$ cat src/rtl/store_unit.sv
`default_nettype none
`timescale 1ns/1ps
// ============================================================================
//  Module      : store_unit
//  Description : Data-side store engine. Takes SB/SH/SW from execute and
//                drives memory, using read-modify-write for sub-word stores.
//  Revision    : 1.0 - initial release
// ============================================================================
module store_unit #(
   parameter int READ_LATENCY = 1
) (
   input  logic        clock,
   input  logic        reset,
   input  logic        store_valid,
   output logic        store_ready,
   input  logic [31:0] store_address,
   input  logic [31:0] store_value,
   input  logic [2:0]  store_funct3,
   output logic        store_done,
   output logic        store_error,
   output logic        memory_read_enable,
   output logic [31:0] memory_read_address,
   input  logic [31:0] memory_read_value,
   output logic        memory_write_enable,
   output logic [31:0] memory_write_address,
   output logic [31:0] memory_write_value
);

   if (READ_LATENCY < 1 || READ_LATENCY > 4) begin : g_latency_check
      $error("store_unit: READ_LATENCY must be in 1..4");
   end

   localparam logic [2:0] c_READ_LATENCY = 3'(READ_LATENCY);
   localparam logic [2:0] c_F3_SB        = 3'b000;
   localparam logic [2:0] c_F3_SH        = 3'b001;
   localparam logic [2:0] c_F3_SW        = 3'b010;

   typedef enum logic [2:0] {
      ST_IDLE  = 3'd0,
      ST_READ  = 3'd1,
      ST_WAIT  = 3'd2,
      ST_WRITE = 3'd3,
      ST_ERROR = 3'd4
   } state_t;

   state_t      r_state;
   state_t      w_next_state;
   logic [31:0] r_address;
   logic [15:0] r_value;
   logic        r_is_byte;
   logic [31:0] r_write_word;
   logic [2:0]  r_count;

   logic        w_accept;
   logic        w_is_sb;
   logic        w_is_sh;
   logic        w_is_sw;
   logic        w_bad;
   logic [31:0] w_merged;

   assign w_accept = store_valid && (r_state == ST_IDLE);
   assign w_is_sb  = (store_funct3 == c_F3_SB);
   assign w_is_sh  = (store_funct3 == c_F3_SH);
   assign w_is_sw  = (store_funct3 == c_F3_SW);
   assign w_bad    = !(w_is_sb || w_is_sh || w_is_sw)
                   || (w_is_sh && store_address[0])
                   || (w_is_sw && (store_address[1:0] != 2'b00));

   // Splice the captured store data into the freshly read word.
   always_comb begin
      w_merged = memory_read_value;
      if (r_is_byte) begin
         case (r_address[1:0])
            2'd0:    w_merged[7:0]   = r_value[7:0];
            2'd1:    w_merged[15:8]  = r_value[7:0];
            2'd2:    w_merged[23:16] = r_value[7:0];
            default: w_merged[31:24] = r_value[7:0];
         endcase
      end else if (r_address[1]) begin
         w_merged[31:16] = r_value;
      end else begin
         w_merged[15:0] = r_value;
      end
   end

   always_comb begin
      w_next_state = r_state;
      case (r_state)
         ST_IDLE: begin
            if (w_accept) begin
               if (w_bad)        w_next_state = ST_ERROR;
               else if (w_is_sw) w_next_state = ST_WRITE;
               else              w_next_state = ST_READ;
            end
         end
         ST_READ:  w_next_state = ST_WAIT;
         ST_WAIT:  if (r_count == 3'd1) w_next_state = ST_WRITE;
         ST_WRITE: w_next_state = ST_IDLE;
         ST_ERROR: w_next_state = ST_IDLE;
         default:  w_next_state = ST_IDLE;
      endcase
   end

   always_ff @(posedge clock or posedge reset) begin
      if (reset) begin
         r_state <= ST_IDLE;
      end else begin
         r_state <= w_next_state;
      end
   end

   always_ff @(posedge clock or posedge reset) begin
      if (reset) begin
         r_address    <= '0;
         r_value      <= '0;
         r_is_byte    <= 1'b0;
         r_write_word <= '0;
         r_count      <= '0;
      end else begin
         if (w_accept) begin
            r_address    <= store_address;
            r_value      <= store_value[15:0];
            r_is_byte    <= w_is_sb;
            r_write_word <= store_value;
         end
         if (r_state == ST_READ) begin
            r_count <= c_READ_LATENCY;
         end else if (r_state == ST_WAIT) begin
            r_count <= r_count - 3'd1;
            // Read data is valid only in the last wait cycle.
            if (r_count == 3'd1) begin
               r_write_word <= w_merged;
            end
         end
      end
   end

   assign store_ready          = (r_state == ST_IDLE);
   assign store_done           = (r_state == ST_WRITE) || (r_state == ST_ERROR);
   assign store_error          = (r_state == ST_ERROR);
   assign memory_read_enable   = (r_state == ST_READ);
   assign memory_read_address  = (r_state == ST_READ)  ? {r_address[31:2], 2'b00} : 32'd0;
   assign memory_write_enable  = (r_state == ST_WRITE);
   assign memory_write_address = (r_state == ST_WRITE) ? {r_address[31:2], 2'b00} : 32'd0;
   assign memory_write_value   = (r_state == ST_WRITE) ? r_write_word : 32'd0;

endmodule
`default_nettype wire

$ cat config.mk
export PLATFORM = ihp-sg13g2
export DESIGN_NAME = store_unit
export DESIGN_NICKNAME = d
export VERILOG_FILES = /design/src/rtl/store_unit.sv
export SDC_FILE = /design/constraint.sdc
export NUM_CORES = 1
export LEC_CHECK = 0
export BUFFER_PORTS_ARGS = -buffer_cell sg13g2_buf_4
export CELL_PAD_IN_SITES_DETAIL_PLACEMENT = 0
export CELL_PAD_IN_SITES_GLOBAL_PLACEMENT = 2
export CORE_ASPECT_RATIO = 0.6
export CORE_MARGIN = 25
export CORE_UTILIZATION = 29
export DETAILED_ROUTE_END_ITERATION = 8
export MAX_ROUTING_LAYER = Metal4
export PLACE_DENSITY_LB_ADDON = 0.1
export SYNTH_ARGS = -nofsm -noshare
export SYNTH_HDL_FRONTEND = slang
export SYNTH_SLANG_ARGS = --single-unit
$ cat constraint.sdc
create_clock -name clock -period 2.2 [get_ports clock]
set_clock_uncertainty 0.1 [all_clocks]
set_input_delay 0.44 -clock clock [delete_from_list [all_inputs] [get_ports clock]]
set_output_delay 0.44 -clock clock [all_outputs]
set_load 0.05 [all_outputs]
; ---- Yosys cells after proc, flatten, opt, wreduce, memory -nomap -nowiden
; Cells that the tools add are included.
; Widths: inputs -> output; s select.
[word_totals]
regBits = 87
latch_bits = 0
ramBits = 0
mem_bits_ro = 0
inputBits = 102
output_inout_bits = 101
mem_count = 0
[classes]
addsub = 1
mul = 0
n_div = 0
order_cmp = 0
eq_ne = 11
n_shift = 0
mux = 21
bitwise = 0
reduce_logical = 16
[op_table]
columns = cell, n
row1 = $mux 32, 8
row2 = $mux 16, 2
row3 = $mux 8, 4
row4 = $mux 3, 5
row5 = $eq 3x1->1 const B, 3
row6 = $eq 3x2->1 const B, 3
row7 = $pmux 3 s3, 1
row8 = $logic_not 3->1, 2
row9 = $logic_or 1x1->1, 5
row10 = $reduce_bool 2->1, 2
row11 = $eq 3x3->1 const B, 1
row12 = $logic_and 1x1->1, 3
row13 = $reduce_or 3->1, 1
row14 = $sub 3x1->3 const B, 1
row15 = $eq 2x1->1 const B, 1
row16 = $eq 2x2->1 const B, 1
row17 = $logic_not 2->1, 1
row18 = $mux 2, 1
row19 = $ne 2x1->1 const B, 1
row20 = $ne 2x2->1 const B, 1
row21 = $reduce_and 2->1, 1
row22 = $logic_not 1->1, 1

; ---- Longest topological paths before layout
; Gate-level depths: netlist (run 1).
[depth]
word_depth = 9
mapped_depth = 8

; ---- Worst setup path before layout (run 1)
; No wires, ideal clock.
[synth_path]
path_type = reg-to-output
from = register r_state[1]
to = output port memory_write_value[22]
t_arrival_ns = 1.072
t_required_ns = 1.660
path_slack_ns = 0.588
path_stages_with_launch = 7
n_path_buf = 3
cell_sequence = dfrbpq_1 > buf_16 > nand2b_1 > nor2_1 > buf_2 > buf_1 > and2_1
[synth_via]
elab_chain_cells = 2
[synth_rtl]
columns = element, line
row1 = from (decl), 46  ; state_t r_state;
row2 = from (signal assigned), 108  ; r_state <= w_next_state;
row3 = $eq 3x2->1, n/a
row4 = via memory_write_enable, 24  ; output logic memory_write_enable,
row5 = $mux 32, 145  ; assign memory_write_value = (r_state == ST_WRITE) ? r_write_word : 32'd0;
row6 = to (decl), 26  ; output logic [31:0] memory_write_value
; The timed path passes the listed nets, and every way through them passes these cells.

; ---- Worst setup path after layout (run 1)
[layout_path]
from = register r_state[0]
to = output port memory_write_value[21]
[layout_via]
elab_chain_cells = 2
[layout_rtl]
columns = element, line
row1 = $eq 3x2->1, 145
row2 = $mux 32, 145
; Every way passes these cells.

==> results of run 1 <==
synthesized netlist by cell type (all sizes together) (3+ instances only):
cell type / n
and2: 94
dfrbpq: 87
mux2: 85
buf: 39
inv: 32
o21ai: 25
nand2: 23
a21o: 17
nand3: 17
a221oi: 16
nor2: 10
or2: 9
a21oi: 7
nand3b: 3
critical path, cell delays in order (launching register included):
cell	delay, ps
dfrbpq_1	260
inv_1	130
nor2_1	190
buf_2	170
buf_1	160
and2_1	120
buf_4	120
power by group:
part           internal, mW  total, mW  switching [mW]
clock network          1.10       1.63           0.528
registers              3.22       3.62           0.399
logic                  1.23       2.43            1.20
flip-flops by register name, summed over array words and instances (netlist names):
signal / cells
r_state: 3
r_write_word: 32
r_count: 3
r_address: 32
r_is_byte: 1
r_value: 16
cells by family (layout without fill, tap and decap cells):
logic type	count (synthesis)	in the layout
flops	87	87
buf+inv	71	319
other cells	1	4
mux	85	85
compound gates	66	66
simple gates	166	166
cells in the final DEF, fill, tap and decap left out, drive strengths merged:
| cell type | n |
|---|---|
| buf | 278 |
| and2 | 94 |
| dfrbpq | 87 |
| mux2 | 85 |
| inv | 41 |
| o21ai | 25 |
| nand2 | 23 |
| nand3 | 17 |
| a21o | 17 |
| a221oi | 16 |
| nor2 | 10 |
| or2 | 9 |
| a21oi | 7 |
| tielo | 4 |
| nand3b | 3 |
| nand4 | 2 |
| nand2b | 2 |
| nor4 | 2 |
| nor3 | 2 |
| nor2b | 1 |
| and4 | 1 |
| a22oi | 1 |
layer usage:
layer	vias to the layer above	global-route usage, %	wire length, µm
Metal5	-	-	0
Metal1	2157	-	-
Metal3	16	11.5	12000
Metal2	1780	15.2	13400
Metal4	0	0	79
worst paths after layout:
path | start | endpoint | slack, ps | cells past startpoint
max | r_state[0]$_DFFE_PP0P_ | memory_write_value[21] | 200 | 6
min | r_value[14]$_DFFE_PP0P_ | r_value[14]$_DFFE_PP0P_ | 210 | 2
max reg2reg | r_state[2]$_DFFE_PP0P_ | r_value[1]$_DFFE_PP0P_ | 460 | 8
min reg2reg | r_value[14]$_DFFE_PP0P_ | r_value[14]$_DFFE_PP0P_ | 210 | 2
max in group asynchronous | reset | r_value[15]$_DFFE_PP0P_ | 1170 | 4
min in group asynchronous | reset | r_write_word[2]$_DFF_PP0_ | 450 | 3
layout make-up:
class                      count  area [µm²]  share of cell area [%]
multi-input combinational    317        3770                    30.4
clock buffer                  17         749                    6.04
inverter                      32         178                    1.43
timing repair buffer         261        3360                    27.1
tie                            4        29.0                   0.234
sequential                    87        4260                    34.4
clock inverter                 9        49.0                   0.395
metrics by stage:
stage	power (mW)	hold WS (ps)	setup slack (ps)	instances	instance area, µm²
floorplan	5.38	176	588	479	8780
finish	7.68	212	204	727	12400
global placement	6.08	191	456	701	11600
detailed placement	6.10	197	424	701	11600
CTS	7.75	195	85.3	727	12400
global route	8.06	191	13.3	727	12400
==> impl_metrics.yaml, run 1 <==
status:
  status: "finished, violations left"
  violations: "max-fanout violations"
power:
  ir_drop_mv: 5.07
  leakagePower_nw: 1180
  power_density_mw_per_mm2: 619
clocking:
  post_cts_resized: 0
  clk_path_buf_depth: 2
  cts_tree: "built"
  clock_latency_ps: 300
  cts-hold-fix-buffers: 0
  clock_sinks: 87
  cts_setup_buffers: 0
  cts_buffers: 17
  cts.clk_slew.worst_paths_ps: 30
  clockRootBuffer: "buf_8"
  cts_htree_levels: 4
sta:
  post-route-min-period_ps: 2000
  setup_viol: 0
  hold_violations: 0
  rsz0062_at_grt: "false"
  slew_headroom_pct: 74.3
  fmax_mhz: 501
  setup_tns_ps: 0
  max_slew.worst_pin.slew_ps: 645
  drv_fanout: 1
  period_share_pct: 90.7
  slew_viol_final: 0
synth:
  ys_ff_latch: 87
  synth_top_area_cell: "dfrbpq_1"
  synth_ff_type: "dfrbpq_1"
  synthXorXnorAreaFrac_pct: 0
  synth_area_leaders: "dfrbpq_1 (49%), mux2_1 (18%), and2_1 (9.7%)"
  ys_seq_area_share_pct: 48.7
  synthSimpleGateAreaFrac_pct: 16.9
  synth_top_area_share_pct: 48.7
  muxShareOfSynthArea_pct: 17.6
  synth_comb_area_leader: "multiplexers"
  synthesis.area_mm2: 0.00876
  synth.avg_cell_area_um2: 18.4
  synth_compound_area_share_pct: 8.56
  synthCells: 476
  ys_types: 29
  ys_warn_count: 1
finish:
  post-route-util_pct: 41.9
  fillerInstances: 1815
  syn_to_final_growth_pct: 41.6
  num_antenna_cells: 0
  fin_nets: 822
  drive_gt1_share_pct: 31.1
placement:
  gp_congestion: 0.697
  hpwlAfterDp_um: 21600
  port_buffers: 198
floorplan:
  die_area_mm2: 0.0506
  fp-row-count: 35
  initial_core_util_pct: 29.6
  die_h_um: 185
  nWellTaps: 0
  io-pin-count: 203
  die_w_um: 274
  coreArea_mm2: 0.0296
drt:
  firstDrtPassIters: 4
  routed_via_density: 5.44
  route.antenna.remaining_nets: 0
  post_drt_wl_per_cell_um: 35.0
  drt-initial-drc-count: 141
  drc: 0
  wl_um: 25500
  num_vias: 3953
worst_setup_path:
  worst_setup_path_start_kind: "register"
  crit_type: "reg -> out"
  crit_required_ps: 1660
  critPathMaxFanout: 8
  worstPathArrival_ps: 1460
  worst_setup_path_end_kind: "output port"
run:
  cap_violations: 0
grt:
  grt_pass1_wl_um: 36800
  track_usage_pct: 9.14
  grt_max_degree: 17
  grt_overflow: 0
  antenna_found_initial: 0
  grt_pass1_vias: 4549
hold_path:
  hold_class: "reg -> reg"
Power figures use the tool's default switching activity.
==> inputs of run 2 (changes only) <==
--- a/config.mk
+++ b/config.mk
@@ -6,11 +6,12 @@
 export NUM_CORES = 1
 export LEC_CHECK = 0
 export BUFFER_PORTS_ARGS = -buffer_cell sg13g2_buf_4
+export CAP_MARGIN = 20
 export CELL_PAD_IN_SITES_DETAIL_PLACEMENT = 0
 export CELL_PAD_IN_SITES_GLOBAL_PLACEMENT = 2
-export CORE_ASPECT_RATIO = 0.6
 export CORE_MARGIN = 25
-export CORE_UTILIZATION = 29
+export CORE_UTILIZATION = 30
+export CTS_BUF_LIST = sg13g2_buf_4
 export DETAILED_ROUTE_END_ITERATION = 8
 export MAX_ROUTING_LAYER = Metal4
 export PLACE_DENSITY_LB_ADDON = 0.1
==> impl_metrics.yaml, run 2 (synthesis results as in run 1) <==
clocking:
  clock_sinks: 87
  cts_buffers: 17
  cts.clk_slew.worst_paths_ps: 50
  clock_latency_ps: 300
  cts_tree: "built"
  cts_setup_buffers: 0
  cts_htree_levels: 4
  clockRootBuffer: "buf_4"
  clk_path_buf_depth: 2
power:
  seqPwrFrac_pct: 53.5
  comb_power_share_pct: 36.5
  sw_frac_of_total_pct: 29.0
  power.switching_mw: 1.94
  ir_drop_mv: 7.01
  pwr-share-clk_pct: 10.0
  finalPower_mw: 6.69
  leakagePower_nw: 1120
  power_density_mw_per_mm2: 562
  power.internal_mw: 4.74
finish:
  fin_nets: 819
  num_antenna_cells: 0
  layout_common_cells: "buf_4 (216), and2_1 (94), dfrbpq_1 (86)"
  fin_area_mm2: 0.0119
  fillerInstances: 1753
  layout_commonest_cell: "buf_4"
  syn_to_final_growth_pct: 35.8
  seq_area_mm2: 0.00426
  reg.largest.list: "r_address (32), r_write_word (32), r_value (16)"
  multiInputGateArea_mm2: 0.00378
  drive_gt1_share_pct: 32.0
drt:
  drt-initial-drc-count: 209
  wl_um: 24800
  post_drt_wl_per_cell_um: 34.2
  firstDrtPassIters: 4
  routed_via_density: 5.64
  num_vias: 4086
  drc: 0
  route.antenna.remaining_nets: 0
grt:
  grt_pass1_vias: 4722
  grt_overflow: 0
  grt.busiest_layer: "Metal2"
  antenna_found_initial: 0
  grt_max_degree: 17
  grt_pass1_wl_um: 36500
  grt.metal2_usage_pct: 16.3
  metal3_usage_pct: 11.7
  track_usage_pct: 9.54
  use_metal4_pct: 0
floorplan:
  coreArea_mm2: 0.0283
  die_area_mm2: 0.0488
  initial_core_util_pct: 30.9
  die_h_um: 221
  fp-row-count: 44
  nWellTaps: 0
  die_w_um: 221
  io-pin-count: 203
sta:
  fin_ws_ps: 190
  setup_tns_ps: 0
  slew_viol_final: 0
  rsz0062_at_grt: "false"
  post-route-min-period_ps: 2010
  slew_headroom_pct: 78.1
  period_share_pct: 91.4
  hold_violations: 0
  max_slew.worst_pin.slew_ps: 549
  fmax_mhz: 498
  setup_viol: 0
  drv_fanout: 1
placement:
  place_area_mm2: 0.0116
  dp_slack_ps: 378
  hpwlAfterDp_um: 20800
  port_buffers: 198
  gp_congestion: 0.722
worst_setup_path:
  slowest_stage: "dfrbpq_2"
  crit_top_cell: "buf_1"
  critPathMaxFanout: 8
  crit_required_ps: 1660
  crit_chain: "inv_1, nor3_1, buf_2, buf_1, buf_1, and2_1, buf_4"
  crit_type: "reg -> out"
  crit_path_start: "r_state[0]$_DFFE_PP0P_"
  crit_family: "buffers and inverters"
  worst_setup_path_start_kind: "register"
  worst_setup_path_end_kind: "output port"
  worstPathArrival_ps: 1470
  crit_buf_inv: 5
  cp_slowest_stage_delay_ps: 240
  r2r_start: "r_state[1]$_DFFE_PP0P_"
status:
  violations: "max-fanout violations"
  status: "finished, violations left"
run:
  cap_violations: 0
hold_path:
  hold_class: "in -> reg"
  min_from: "store_address[1]"
-- run 2: worst reg2reg max path, stage delays in order, from the launching register on --
cell and delay [ps]:
dfrbpq_1 190, buf_1 160, nor2b_1 190, nand4_1 420, buf_1 220, buf_1 110, a221oi_1 90, a21o_1 100
-- run 2: layer usage --
layer	wire, µm	vias to the layer above	share of wire, %
Metal5	0	-	0
Metal2	12600	1892	51
Metal3	11900	32	48
Metal1	-	2162	-
Metal4	216	0	0.87
-- run 2: metrics by stage --
step                utilization, %  std cells  hold slack [ps]
floorplan                        -        479              176
global placement              40.9        698              188
detailed placement            40.9        698              203
CTS                           41.9        724              185
global route                  42.0        724              175
finish                        42.0        724              208
-- run 2: final cells by class --
type / count / share of cell area (%)
clock buffers: 17 / 2.08
flip-flops and latches: 87 / 35.9
multi-input cells: 317 / 31.8
inverters: 32 / 1.50
tie cells: 4 / 0.244
clock inverters: 9 / 0.412
repair buffers: 258 / 28.2
-- run 2: power by group through the flow --
stage	clock network [mW]	logic, mW	registers (mW)
2_1_floorplan	0	1.94	3.44
3_3_place_gp	0	2.45	3.61
3_5_place_dp	0	2.47	3.61
4_1_cts	0.695	2.48	3.59
5_1_grt	0.754	2.68	3.66
6_report	0.671	2.44	3.58
-- run 2: what timing repair did --
action | 4_1_cts | 5_1_grt
gates resized for setup | 0 | 3
hold buffers | 0 | 0
setup endpoints to repair | 0 | 53
-- run 2: final timing paths --
path                                               to  slack [ps]  cells past startpoint
max                           memory_read_address[29]         190                      7
min                          r_address[1]$_DFFE_PP0P_         210                      3
max reg2reg                r_write_word[10]$_DFF_PP0_         500                      7
min reg2reg                   r_value[11]$_DFFE_PP0P_         220                      1
max in group asynchronous  r_write_word[11]$_DFF_PP0_        1150                      4
min in group asynchronous   r_address[23]$_DFFE_PP0P_         280                      2
==> inputs of run 3 (changes only) <==
==> constraint.sdc (replaced) <==
create_clock -name clock -period 2.2 [get_ports clock]
set_clock_uncertainty 0.1 [all_clocks]
set_input_delay 0.55 -clock clock [delete_from_list [all_inputs] [get_ports clock]]
set_output_delay 0.55 -clock clock [all_outputs]
set_load 0.05 [all_outputs]
==> impl_metrics.yaml, run 3 (synthesis results as in run 1) <==
clocking:
  post_cts_resized: 0
  clk_path_buf_depth: 2
  cts_setup_buffers: 0
  cts_htree_levels: 4
  cts.clk_slew.worst_paths_ps: 50
  clock_sinks: 87
  clockRootBuffer: "buf_4"
  cts_tree: "built"
  cts-hold-fix-buffers: 0
  cts_buffers: 17
  clock_latency_ps: 300
floorplan:
  initial_core_util_pct: 30.9
  fp-row-count: 44
  die_h_um: 221
  die_area_mm2: 0.0488
  die_w_um: 221
  coreArea_mm2: 0.0283
  nWellTaps: 0
  io-pin-count: 203
worst_setup_path:
  crit_chain: "buf_1, nor3_1, buf_2, buf_1, and2_1, buf_4"
  r2r_cells: 6
  r2r_slack_ps: 490
  critPathMaxFanout: 8
  crit_type: "reg -> out"
  timing.rr.end: "r_write_word[31]$_DFF_PP0_"
  cp_slowest_stage_delay_ps: 200
  worstPathArrival_ps: 1340
  worst_setup_path_end_kind: "output port"
  slowest_stage: "dfrbpq_1"
  worst_setup_path_start_kind: "register"
  crit_required_ps: 1550
  crit_path_start: "r_state[2]$_DFFE_PP0P_"
  r2r_start: "r_state[1]$_DFFE_PP0P_"
  critPathCapture: "memory_read_address[16]"
  crit_top_cell: "buf_1"
sta:
  post-route-min-period_ps: 1990
  drv_fanout: 1
  fin_ws_ps: 208
  period_share_pct: 90.5
  max_slew.worst_pin.slew_ps: 541
  fmax_mhz: 502
  rsz0062_at_grt: "false"
  setup_viol: 0
  hold_violations: 0
  slew_headroom_pct: 78.4
  slew_viol_final: 0
  setup_tns_ps: 0
run:
  cap_violations: 0
grt:
  grt_max_degree: 17
  grt_overflow: 0
  grt_pass1_wl_um: 35600
  antenna_found_initial: 0
  grt_pass1_vias: 4657
  track_usage_pct: 9.38
finish:
  layout_common_cells: "buf_4 (216), and2_1 (94), dfrbpq_1 (86)"
  layout_commonest_cell: "buf_4"
  reg.largest.list: "r_address (32), r_write_word (32), r_value (16)"
  drive_gt1_share_pct: 31.7
  syn_to_final_growth_pct: 36.3
  num_antenna_cells: 0
  fin_nets: 828
  stdcell_count: 733
  post-route-util_pct: 42.1
power:
  leakagePower_nw: 1110
  power_density_mw_per_mm2: 558
  ir_drop_mv: 5.38
drt:
  num_vias: 4033
  routed_via_density: 5.50
  route.antenna.remaining_nets: 0
  drt-initial-drc-count: 180
  wl_um: 24700
  drc: 0
  firstDrtPassIters: 4
  post_drt_wl_per_cell_um: 33.6
placement:
  dpl.cell_count: 707
  port_buffers: 198
  dp_slack_ps: 374
  hpwlAfterDp_um: 20700
  gp_congestion: 0.731
hold_path:
  hold_class: "reg -> reg"
status:
  violations: "max-fanout violations"
  status: "finished, violations left"
-- run 3: worst min-delay path by stage --
stage / from / to / slack, ps / cells past startpoint
2_1_floorplan: r_value[14]$_DFFE_PP0P_ / r_value[14]$_DFFE_PP0P_ / 180 / 2
4_1_cts: r_value[14]$_DFFE_PP0P_ / r_value[14]$_DFFE_PP0P_ / 210 / 2
3_3_place_gp: r_value[14]$_DFFE_PP0P_ / r_value[14]$_DFFE_PP0P_ / 190 / 2
5_1_grt: r_value[14]$_DFFE_PP0P_ / r_value[14]$_DFFE_PP0P_ / 220 / 2
6_report: r_value[14]$_DFFE_PP0P_ / r_value[14]$_DFFE_PP0P_ / 210 / 2
3_5_place_dp: r_value[14]$_DFFE_PP0P_ / r_value[14]$_DFFE_PP0P_ / 190 / 2
-- run 3: per-layer routing --
metal / track usage [%] / routed length (µm)
Metal3: 11.5 / 11700
Metal4: 0 / 176
Metal2: 16.1 / 12800
Metal5: - / 0
-- run 3: critical path: cells and delay by family, from the launching register on --
family	cells	cell delay, ps
simple gates	2	250
flops	1	200
buf+inv	4	590
-- run 3: area by class of cell --
cell class | count | area (µm²)
timing repair buffer | 267 | 3400
inverter | 32 | 178
fill | 1752 | 16400
multi-input combinational | 317 | 3770
clock buffer | 17 | 247
clock inverter | 9 | 49.0
sequential | 87 | 4260
tie | 4 | 29.0
-- run 3: power breakdown --
group / internal, mW / total (mW) / switching (mW)
clock: 0.294 / 0.653 / 0.358
combinational: 1.23 / 2.45 / 1.21
sequential: 3.21 / 3.57 / 0.357
-- run 3: stage by stage --
step	cell area [µm²]	hold WS (ps)	total power [mW]
floorplan	8780	176	5.38
global placement	11600	192	6.05
detailed placement	11600	191	6.07
CTS	11900	206	6.74
global route	11900	218	7.04
finish	11900	208	6.67
